**config.mk**
```make
export PLATFORM = asap7
export DESIGN_NAME = sprite_loader
export DESIGN_NICKNAME = d
export VERILOG_FILES = /design/src/rtl/sprite_loader.sv
export SDC_FILE = /design/constraint.sdc
export NUM_CORES = 1
export LEC_CHECK = 0
export ABC_AREA = 0
export BUFFER_PORTS_ARGS = -buffer_cell BUFx4_ASAP7_75t_R
export CAP_MARGIN = 20
export CORE_MARGIN = 2
export CORE_UTILIZATION = 45
export CORNER = TC
export CTS_BUF_LIST = BUFx4_ASAP7_75t_R BUFx8_ASAP7_75t_R
export CTS_CLUSTER_SIZE = 16
export DETAILED_ROUTE_END_ITERATION = 12
export PLACE_DENSITY = 0.67
export SYNTH_ARGS = -nofsm -noshare
export SYNTH_HDL_FRONTEND = slang
export SYNTH_SLANG_ARGS = --single-unit
```
**constraint.sdc**
```tcl
# times in ps, capacitances in fF
create_clock -name clk -period 440 [get_ports clk]
set_input_delay 88 -clock clk [delete_from_list [all_inputs] [get_ports clk]]
set_output_delay 88 -clock clk [all_outputs]
set_load 1 [all_outputs]
```
**src/rtl/sprite_loader.sv**
```systemverilog
// sprite_loader: takes pixel bytes over a valid/ready handshake and shifts them
// LSB-first into the sprite shift register, one pixel per permitted cycle.
module sprite_loader #(
    parameter int WIDTH  = 12,
    parameter int HEIGHT = 12
) (
    input  logic       clk,
    input  logic       reset,
    input  logic       start,
    input  logic       abort,
    input  logic [7:0] byte_in,
    input  logic       byte_valid,
    output logic       byte_ready,
    input  logic       allow,
    output logic       shiftf,
    output logic       load,
    output logic       data_out,
    output logic       busy,
    output logic       done
);

    localparam int TOTAL = WIDTH * HEIGHT;
    localparam int CW    = $clog2(TOTAL + 1);

    typedef enum logic [1:0] {
        IDLE,
        WAIT_BYTE,
        SHIFT,
        DONE
    } state_t;

    state_t          state_q, state_d;
    logic [7:0]      buf_q, buf_d;
    logic [3:0]      bit_q, bit_d;
    logic [CW-1:0]   pix_q, pix_d;
    logic            shift_en;
    logic [3:0]      bit_inc;
    logic [CW-1:0]   pix_inc;

    // A shift happens only in SHIFT while the display grants the load window,
    // so the sprite register sees shiftf/load in the same cycle as allow.
    assign shift_en   = (state_q == SHIFT) && allow;
    assign bit_inc    = bit_q + 4'd1;
    assign pix_inc    = pix_q + CW'(1);

    assign shiftf     = shift_en;
    assign load       = shift_en;
    assign data_out   = buf_q[0];
    assign byte_ready = (state_q == WAIT_BYTE);
    assign busy       = (state_q != IDLE);
    assign done       = (state_q == DONE);

    // State, byte buffer, bit index and pixel counter; reset clears everything.
    always_ff @(posedge clk) begin
        if (reset) begin
            state_q <= IDLE;
            buf_q   <= '0;
            bit_q   <= '0;
            pix_q   <= '0;
        end else begin
            state_q <= state_d;
            buf_q   <= buf_d;
            bit_q   <= bit_d;
            pix_q   <= pix_d;
        end
    end

    // Next-state logic: the last-pixel check outranks the end-of-byte check,
    // so unused high bits of a partial last byte are simply dropped.
    always_comb begin
        state_d = state_q;
        buf_d   = buf_q;
        bit_d   = bit_q;
        pix_d   = pix_q;

        if (shift_en) begin
            buf_d = {1'b0, buf_q[7:1]};
            bit_d = bit_inc;
            pix_d = pix_inc;
        end

        case (state_q)
            IDLE: begin
                if (start) begin
                    state_d = WAIT_BYTE;
                    pix_d   = '0;
                    bit_d   = '0;
                end
            end
            WAIT_BYTE: begin
                if (abort) begin
                    state_d = IDLE;
                end else if (byte_valid) begin
                    buf_d   = byte_in;
                    bit_d   = '0;
                    state_d = SHIFT;
                end
            end
            SHIFT: begin
                if (abort) begin
                    state_d = IDLE;
                end else if (shift_en) begin
                    if (pix_inc == CW'(TOTAL)) begin
                        state_d = DONE;
                    end else if (bit_inc == 4'd8) begin
                        state_d = WAIT_BYTE;
                    end
                end
            end
            DONE: begin
                state_d = IDLE;
            end
            default: begin
                state_d = IDLE;
            end
        endcase
    end

endmodule

```
==> results of run 1 <==
cells in the mapped netlist:
cell type	number	area share (%)
DFFHQNx1	22	39
AND3x1	16	8.5
INVx1	14	3.7
AND2x2	12	6.3
NAND2x1	12	6.3
OA21x2	9	5.6
AOI211x1	8	8.5
OR3x1	6	3.2
BUFx2	5	2.2
OR2x2	5	2.6
OR4x1	3	1.9
AND4x1	2	1.2
AO21x1	2	1.1
OAI21x1	2	1.4
XNOR2x2	2	1.9
XOR2x2	2	1.9
AND2x4	1	0.88
AO221x1	1	0.88
AOI21x1	1	0.70
BUFx3	1	0.53
NOR2x1	1	0.53
OA211x2	1	0.70
OR5x1	1	0.70
state kept, by name (all words and copies together), names as in the netlist:
register,count
buf_q,8
bit_q,4
state_q,2
pix_q,8
worst reg2reg max path: stages (launching register included):
cell and delay (ps):
DFFHQNx1 68, OR4x1 49, OR5x1 62, OR3x1 39, XOR2x2 37, AND2x4 18
power by group:
part	leakage (nW)	switching (W)	total (W)	internal, W
registers	4.85	0.00000357	0.0000690	0.0000654
clock network	0.597	0.0000183	0.0000383	0.0000200
logic	12.6	0.0000161	0.0000358	0.0000196
total	18.1	0.0000380	0.000143	0.000105
per-stage QoR:
| step | hold slack [ps] | setup slack, ps | utilization [%] |
|---|---|---|---|
| floorplan | 63.90 | 145.6 | - |
| global placement | 66.35 | 97.80 | 56.93 |
| detailed placement | 66.07 | 93.27 | 56.93 |
| CTS | 48.71 | 68.09 | 58.34 |
| global route | 46.37 | 54.77 | 58.34 |
| finish | 47.87 | 70.43 | 58.34 |
worst paths after layout:
path	from	endpoint	slack (ps)	depth (start not counted)
worst min register to register	pix_q[3]	pix_q[3]	67	2
worst max register to register	pix_q[1]	pix_q[7]	158	5
worst max-delay path	state_q[0]	load	70	4
worst min-delay path	reset	buf_q[7]	48	2
routing by layer:
| layer | GRT usage, % | share of wire (%) | vias up |
|---|---|---|---|
| M5 | 1.572 | 4.7 | 0 |
| M6 | 0 | 0 | 0 |
| M4 | 1.207 | 6.3 | 15 |
| M3 | 7.756 | 49 | 45 |
| M7 | 0 | 0 | - |
| M2 | 8.099 | 40 | 591 |
| M1 | - | - | 472 |
logic make-up after synthesis:
logic type	count (synthesis)	share of synthesized area (%)
compound gates	24	18.77
xor+xnor	4	3.877
buf+inv	20	6.432
flops	22	38.77
simple gates	59	32.16
layout make-up:
type | instances | area (µm²)
Fill cell | 176 | 14.16
Multi-Input combinational cell | 87 | 9.069
Inverter | 14 | 0.6124
Timing Repair Buffer | 20 | 2.027
Tap cell | 42 | 1.225
Clock buffer | 4 | 0.4811
Sequential cell | 22 | 6.415
==> flow_metrics.tcl, run 1 <==
set metrics [dict create \
    status "finished, final reports clean" \
    cts_tree "done" \
    syn_nets 143 \
    drcViolationCount 0 \
    grt_max_degree 14 \
    io_buffers 19 \
    cp-end-kind "output port" \
    placementRows 21 \
    period_share_pct 83.99 \
    coreArea_um2 33.99 \
    drtIter0Drc 6 \
    synthCells 129 \
    cts-resized-gates 0 \
    setup_viol 0 \
    ys_ff_latch 22 \
    cp_slowest_cell "DFFHQNx1" \
    critPathMaxFanout 12 \
    ys_types 23 \
    final_cell_area_um2 19.83 \
    gp_congestion 0.4950 \
    total_power_w 0.0001430 \
    io_pins 20 \
    final_cell_mix "22 x DFFHQNx1, 22 x BUFx4, 16 x AND3x1" \
    hold_class "primary input to register" \
    clkSinkCount 22 \
    place_area_um2 19.35 \
    wl_m3_um 146 \
    cp_cell_sequence "INVx1 -> OR3x1 -> INVx1 -> BUFx4" \
    leakagePower_nw 18.07 \
    area_growth_pct 19.83 \
    synth_area_per_cell_um2 0.1283 \
    worst_ep_required_time_ps 352 \
    critical_path_arrival_ps 282 \
    synthesis.area_um2 16.55 \
    start_util_pct 48.69 \
    crit_path_start_kind "register" \
    cts_htree_levels 1 \
    clock_path_buffers 2 \
    drtAntennaViolNets 0 \
    drive_gt1_share_pct 38.10 \
    cts_hold_buf 0 \
    wl_um 301 \
    wire_per_inst_um 1.593 \
    path_common_cell "INVx1" \
    grt_overflow_total 0 \
    worst_pin_slew_ps 110.1 \
    slowest_delay_ps 65 \
    clk_pin_slew_ps 24 \
    avgViaCountPerCell 5.942 \
    clockRootBuffer "BUFx4" \
    grt_pass1_wl_um 503 \
    grt_usage_pct 3.841 \
    worst-setup-path-type "register to output port" \
    rsz0062_at_grt "false" \
    dieArea_um2 101.3 \
    die_y_um 10.06 \
    stdcell_count 189 \
    finalSetupTns_ps 0 \
    slew_headroom_pct 65.60 \
    path_buf_inv 3 \
    fp.dieW_um 10.06 \
    dpl.cell_count 185 \
    fmax_ghz 2.706 \
    cap_viol_max_count 0 \
    clk_latency_ps 53 \
    cts_setup_buffers 0 \
    place_hpwl_um 230.7 \
    hold_viol_final 0 \
    vias 1123 \
    crit_family "buffers and inverters" \
    nets 162 \
    yosys_warnings 1 \
    numCtsBuffers 3 \
    fin_skew_ps 2.283 \
    num_antenna_cells 0 \
    wl_m4_um 19 \
    yosysSeqAreaShare_pct 38.77 \
    peakVddDrop_v 0.001948 \
    wl_m2_um 121 \
    slew_violations 0 \
    grt_pass1_vias 1106 \
    finalCriticalPeriod_ps 369.6 \
    power_density_nw_per_um2 7213 \
    firstDrtPassIters 2 \
]
No activity file was read; power rests on OpenSTA's default activity.
==> run 2: changes to the inputs <==
--- a/config.mk
+++ b/config.mk
@@ -5,7 +5,7 @@
 export SDC_FILE = /design/constraint.sdc
 export NUM_CORES = 1
 export LEC_CHECK = 0
-export ABC_AREA = 0
+export ABC_AREA = 1
 export BUFFER_PORTS_ARGS = -buffer_cell BUFx4_ASAP7_75t_R
 export CAP_MARGIN = 20
 export CORE_MARGIN = 2
==> constraint.sdc (replaced) <==
# times in ps, capacitances in fF
create_clock -name clk -period 350 [get_ports clk]
set_input_delay 70 -clock clk [delete_from_list [all_inputs] [get_ports clk]]
set_output_delay 70 -clock clk [all_outputs]
set_load 1 [all_outputs]
==> run 2 against run 1 <==
Effect of this change:
- non-clock buffer count is 1 lower
- utilization fell by 1.3 points
- synthesized cell count grew 16%
- synthesized area rose by 8.3%
- total power increased by 12%
- flip-flop and latch count unchanged
- worst setup slack got worse by 18 ps
- first-iteration DRC count grew to 4.2 times the previous value
- combinational power decreased by 12%
- clock skew is 0.072 ps higher
- critical path type unchanged
- largest cell class unchanged
==> flow_metrics.tcl, run 2 <==
set metrics [dict create \
    drcViolationCount 0 \
    place_hpwl_um 239.5 \
    power_frac_comb_pct 19.7 \
    cts_htree_levels 1 \
    setup_viol 0 \
    fp.dieW_um 10.31 \
    start_util_pct 48.58 \
    cts_tree "done" \
    cts_hold_buf 0 \
    dieArea_um2 106.3 \
    yosysTopAreaCell "DFFHQNx1" \
    yosysSeqAreaShare_pct 35.80 \
    wl_um 304 \
    cts-resized-gates 0 \
    grt_pass1_wl_um 502 \
    ys_types 28 \
    p_clk_share_pct 30.0 \
    clock_path_buffers 2 \
    netSwitchingPower_w 0.00004137 \
    drtAntennaViolNets 0 \
    slew_headroom_pct 72.89 \
    placementRows 22 \
    reg.largest.list "buf_q: 8 flops, pix_q: 8 flops, bit_q: 4 flops" \
    cap_viol_max_count 0 \
    hold_viol_final 0 \
    synth_most_common_cell "INVx1" \
    fmax_ghz 3.360 \
    critPathMaxFanout 17 \
    leakagePower_nw 19.43 \
    period_share_pct 85.04 \
    grt_max_degree 18 \
    pwr-share-seq_pct 50.3 \
    fin_skew_ps 2.354 \
    numCtsBuffers 3 \
    crit_path_start_kind "register" \
    clkSinkCount 22 \
    wire_per_inst_um 1.434 \
    die_y_um 10.31 \
    intPower_w 0.0001186 \
    drtIter0Drc 25 \
    ys_ff_latch 22 \
    synthesis.area_um2 17.92 \
    final_cell_area_um2 21.05 \
    avgViaCountPerCell 5.835 \
    peakVddDrop_v 0.002451 \
    yosys_warnings 1 \
    grt_usage_pct 3.535 \
    synth_area_per_cell_um2 0.1195 \
    critical_path_arrival_ps 228 \
    area_growth_pct 17.49 \
    num_antenna_cells 0 \
    rsz0062_at_grt "false" \
    power_density_nw_per_um2 7597 \
    clk_pin_slew_ps 24 \
    status "finished, final reports clean" \
    synth_area_leaders "DFFHQNx1 36%, INVx1 6.8%, NAND2x1 5.9%" \
    nets 183 \
    finalSetupTns_ps 0 \
    synthCells 150 \
    yosysTopAreaCellShare_pct 35.80 \
    gp_congestion 0.4985 \
    grt_pass1_vias 1159 \
    place_area_um2 20.57 \
    final_common_cell "INVx1" \
    vias 1237 \
    cts_setup_buffers 0 \
    slew_violations 0 \
    synth-async-reset-ratio_pct 0 \
    worst_pin_slew_ps 86.75 \
    drive_gt1_share_pct 29.76 \
    syn_nets 164 \
    worst_ep_required_time_ps 280 \
    synthFlopType "DFFHQNx1" \
    firstDrtPassIters 2 \
    hold_class "primary input to register" \
    ys_top_cells_by_count "28 x INVx1, 22 x DFFHQNx1, 12 x NAND2x1, 11 x AND3x1, 11 x AO21x1" \
    clk_latency_ps 53 \
    grt_overflow_total 0 \
    cp-end-kind "output port" \
    io_buffers 19 \
    coreArea_um2 36.89 \
    p_sw_share_pct 25.86 \
    io_pins 20 \
    final_cell_mix "28 x INVx1, 22 x DFFHQNx1, 22 x BUFx4" \
    worst-setup-path-type "register to output port" \
    fill_cells 200 \
    clockRootBuffer "BUFx4" \
    finalCriticalPeriod_ps 297.6 \
]
==> run 2: through the flow <==
step / hold WS [ps] / power [W] / instances / setup WS, ps / utilization [%]
after CTS: 50.39 / 0.0001607 / 212 / 53.99 / 57.08
after global placement: 64.06 / 0.0001152 / 208 / 84.69 / 55.77
after floorplan: 62.43 / 0.0001074 / 150 / 117.3 / -
after global routing: 50.56 / 0.0001646 / 212 / 46.31 / 57.08
final: 49.96 / 0.0001599 / 212 / 52.35 / 57.08
after detailed placement: 64.78 / 0.0001155 / 208 / 80.00 / 55.77
==> run 2: path summary, 6_finish.rpt <==
kind	from	to	slack [ps]	depth (start not counted)
setup / recovery	state_q[1]	shiftf	52	3
hold / removal	abort	state_q[0]	50	3
setup reg to reg	state_q[0]	buf_q[7]	87	6
hold reg to reg	pix_q[5]	pix_q[5]	64	1
==> run 2: logic make-up after synthesis <==
kind of cell	share of synthesized area (%)
DFF	35.80
AOI/OAI and AO/OA	20.99
buffers and inverters	11.31
xor gates and xnor gates	1.790
and+or+nand+nor	30.11
==> run 2: cell type report <==
class | count | area [µm²] | area share, %
Multi-Input combinational cell | 92 | 9.477 | 45.01
Sequential cell | 22 | 6.415 | 30.47
Timing Repair Buffer | 19 | 1.939 | 9.211
Inverter | 31 | 1.458 | 6.925
Tap cell | 44 | 1.283 | 6.094
Clock buffer | 4 | 0.4811 | 2.285
==> run 2: metal layers <==
metal	wire [µm]	track usage [%]	vias up
M1	-	-	524
M2	130	7.946	629
M3	130	6.277	70
M4	26	1.412	14
M5	16	1.641	0
M6	0	0	0
M7	0	0	-
==> run 2: power groups by stage <==
stage	Sequential (W)	Clock, W	Combinational [W]
after detailed placement	0.0000837	0	0.0000318
after floorplan	0.0000835	0	0.0000239
after global placement	0.0000837	0	0.0000315
after CTS	0.0000805	0.0000483	0.0000319
after global routing	0.0000807	0.0000507	0.0000332
final	0.0000805	0.0000480	0.0000315
==> run 2: critical path, stage by stage, from the launching register on <==
cell	delay [ps]
DFFHQNx1	75
INVx4	19
AND3x4	42
BUFx4	35
==> run 3: changes to the inputs <==
==> constraint.sdc (replaced) <==
# times in ps, capacitances in fF
create_clock -name clk -period 380 [get_ports clk]
set_input_delay 76 -clock clk [delete_from_list [all_inputs] [get_ports clk]]
set_output_delay 76 -clock clk [all_outputs]
set_load 1 [all_outputs]
==> run 3 against run 2 <==
Effect of this change:
- via count decreased by 1.9%
- clock power is 8.5% lower
- critical path depth unchanged
- final cell count stayed put
- utilization stayed put
- worst setup slack better by 24 ps
- count of clock-buffer cells in the layout did not move
==> flow_metrics.tcl, run 3 (synthesized netlist as in run 2, its figures left out) <==
set metrics [dict create \
    top_layer_used "M5" \
    final_common_cell "INVx1" \
    multi_input_area_um2 9.477 \
    dieArea_um2 106.3 \
    grt_pass1_vias 1143 \
    fill_cells 205 \
    io_pins 20 \
    cp_slowest_cell "DFFHQNx1" \
    wl_um 298 \
    grt_usage_pct 3.478 \
    nets 183 \
    path_buf_inv 2 \
    drcViolationCount 0 \
    numCtsBuffers 3 \
    num_antenna_cells 0 \
    drive_gt1_share_pct 29.76 \
    io_buffers 19 \
    clock_path_buffers 2 \
    fin_skew_ps 2.315 \
    hold_viol_final 0 \
    area_growth_pct 17.49 \
    power_density_nw_per_um2 6986 \
    rr_startpoint "state_q[0]" \
    clk_latency_ps 52 \
    wl_m4_um 21 \
    firstDrtPassIters 3 \
    leakagePower_nw 19.43 \
    finalSetupTns_ps 0 \
    wl_m3_um 128 \
    cts_htree_levels 1 \
    avgViaCountPerCell 5.722 \
    crit_path_start_kind "register" \
    critPathMaxFanout 17 \
    worst_ep_required_time_ps 304 \
    drtAntennaViolNets 0 \
    critical_path_arrival_ps 228 \
    peakVddDrop_v 0.002175 \
    cts_tree "done" \
    hold_class "primary input to register" \
    final_util_pct 57.08 \
    clk_pin_slew_ps 24 \
    final_cell_mix "28 x INVx1, 22 x DFFHQNx1, 22 x BUFx4" \
    cts_hold_buf 0 \
    regArea_um2 6.415 \
    finalCriticalPeriod_ps 303.8 \
    rsz0062_at_grt "false" \
    setup.worst_path.start "state_q[1]" \
    cp_cell_sequence "INVx4 -> AND3x4 -> BUFx4" \
    fp.dieW_um 10.31 \
    cts-resized-gates 0 \
    slowest_delay_ps 75 \
    crit_family "flip-flops" \
    setup_viol 0 \
    worst_pin_slew_ps 84.75 \
    wl_m2_um 133 \
    place_hpwl_um 238.7 \
    cap_viol_max_count 0 \
    drtIter0Drc 14 \
    cts_setup_buffers 0 \
    coreArea_um2 36.89 \
    grt_overflow_total 0 \
    status "finished, final reports clean" \
    placementRows 22 \
    fmax_ghz 3.291 \
    clkSinkCount 22 \
    holdWs_ps 56.07 \
    clockRootBuffer "BUFx4" \
    period_share_pct 79.95 \
    gp_congestion 0.4985 \
    grt_max_degree 18 \
    start_util_pct 48.58 \
    vias 1213 \
    worst-setup-path-type "register to output port" \
    slew_headroom_pct 73.52 \
    wire_per_inst_um 1.406 \
    slew_violations 0 \
    grt_pass1_wl_um 494 \
    reg.largest.list "buf_q: 8 flops, pix_q: 8 flops, bit_q: 4 flops" \
    cp-end-kind "output port" \
    die_y_um 10.31 \
    min_from "abort" \
]
[run 3: cell counts in the layout (fill, tap and decap cells not counted)]
No cell type changed its count.
[run 3: routing by layer]
metal / global-route usage, % / vias up
M7: 0 / -
M6: 0 / 0
M5: 1.527 / 0
M4: 1.449 / 13
M3: 6.248 / 52
M2: 7.762 / 624
M1: - / 524
[run 3: worst paths after layout]
path / endpoint / slack (ps) / cells past startpoint
max: shiftf / 76 / 3
min: state_q[0] / 56 / 3
max reg2reg: buf_q[7] / 118 / 6
min reg2reg: pix_q[5] / 64 / 1
[run 3: power by group]
part	switching, W	internal [W]	total (W)
registers	0.00000257	0.0000715	0.0000741
logic	0.0000145	0.0000145	0.0000290
clock network	0.0000208	0.0000231	0.0000439
total	0.0000379	0.000109	0.000147
[run 3: tightest hold or removal path, stage by stage]
cell,delay (ps)
BUFx4,20
AO21x1,19
AOI21x1,10
[run 3: final cells by class]
class | instances | share of cell area [%]
Tap cell | 44 | 6.094
Timing Repair Buffer | 19 | 9.211
Clock buffer | 4 | 2.285
Multi-Input combinational cell | 92 | 45.01
Sequential cell | 22 | 30.47
Inverter | 31 | 6.925
[run 3: stage by stage]
step | instance area [µm²] | std cells | setup slack [ps] | power (W)
floorplan | 17.92 | 150 | 143.2 | 0.00009892
global placement | 20.57 | 208 | 108.7 | 0.0001061
detailed placement | 20.57 | 208 | 104.1 | 0.0001064
CTS | 21.05 | 212 | 77.98 | 0.0001483
global route | 21.05 | 212 | 69.98 | 0.0001516
finish | 21.05 | 212 | 76.18 | 0.0001471
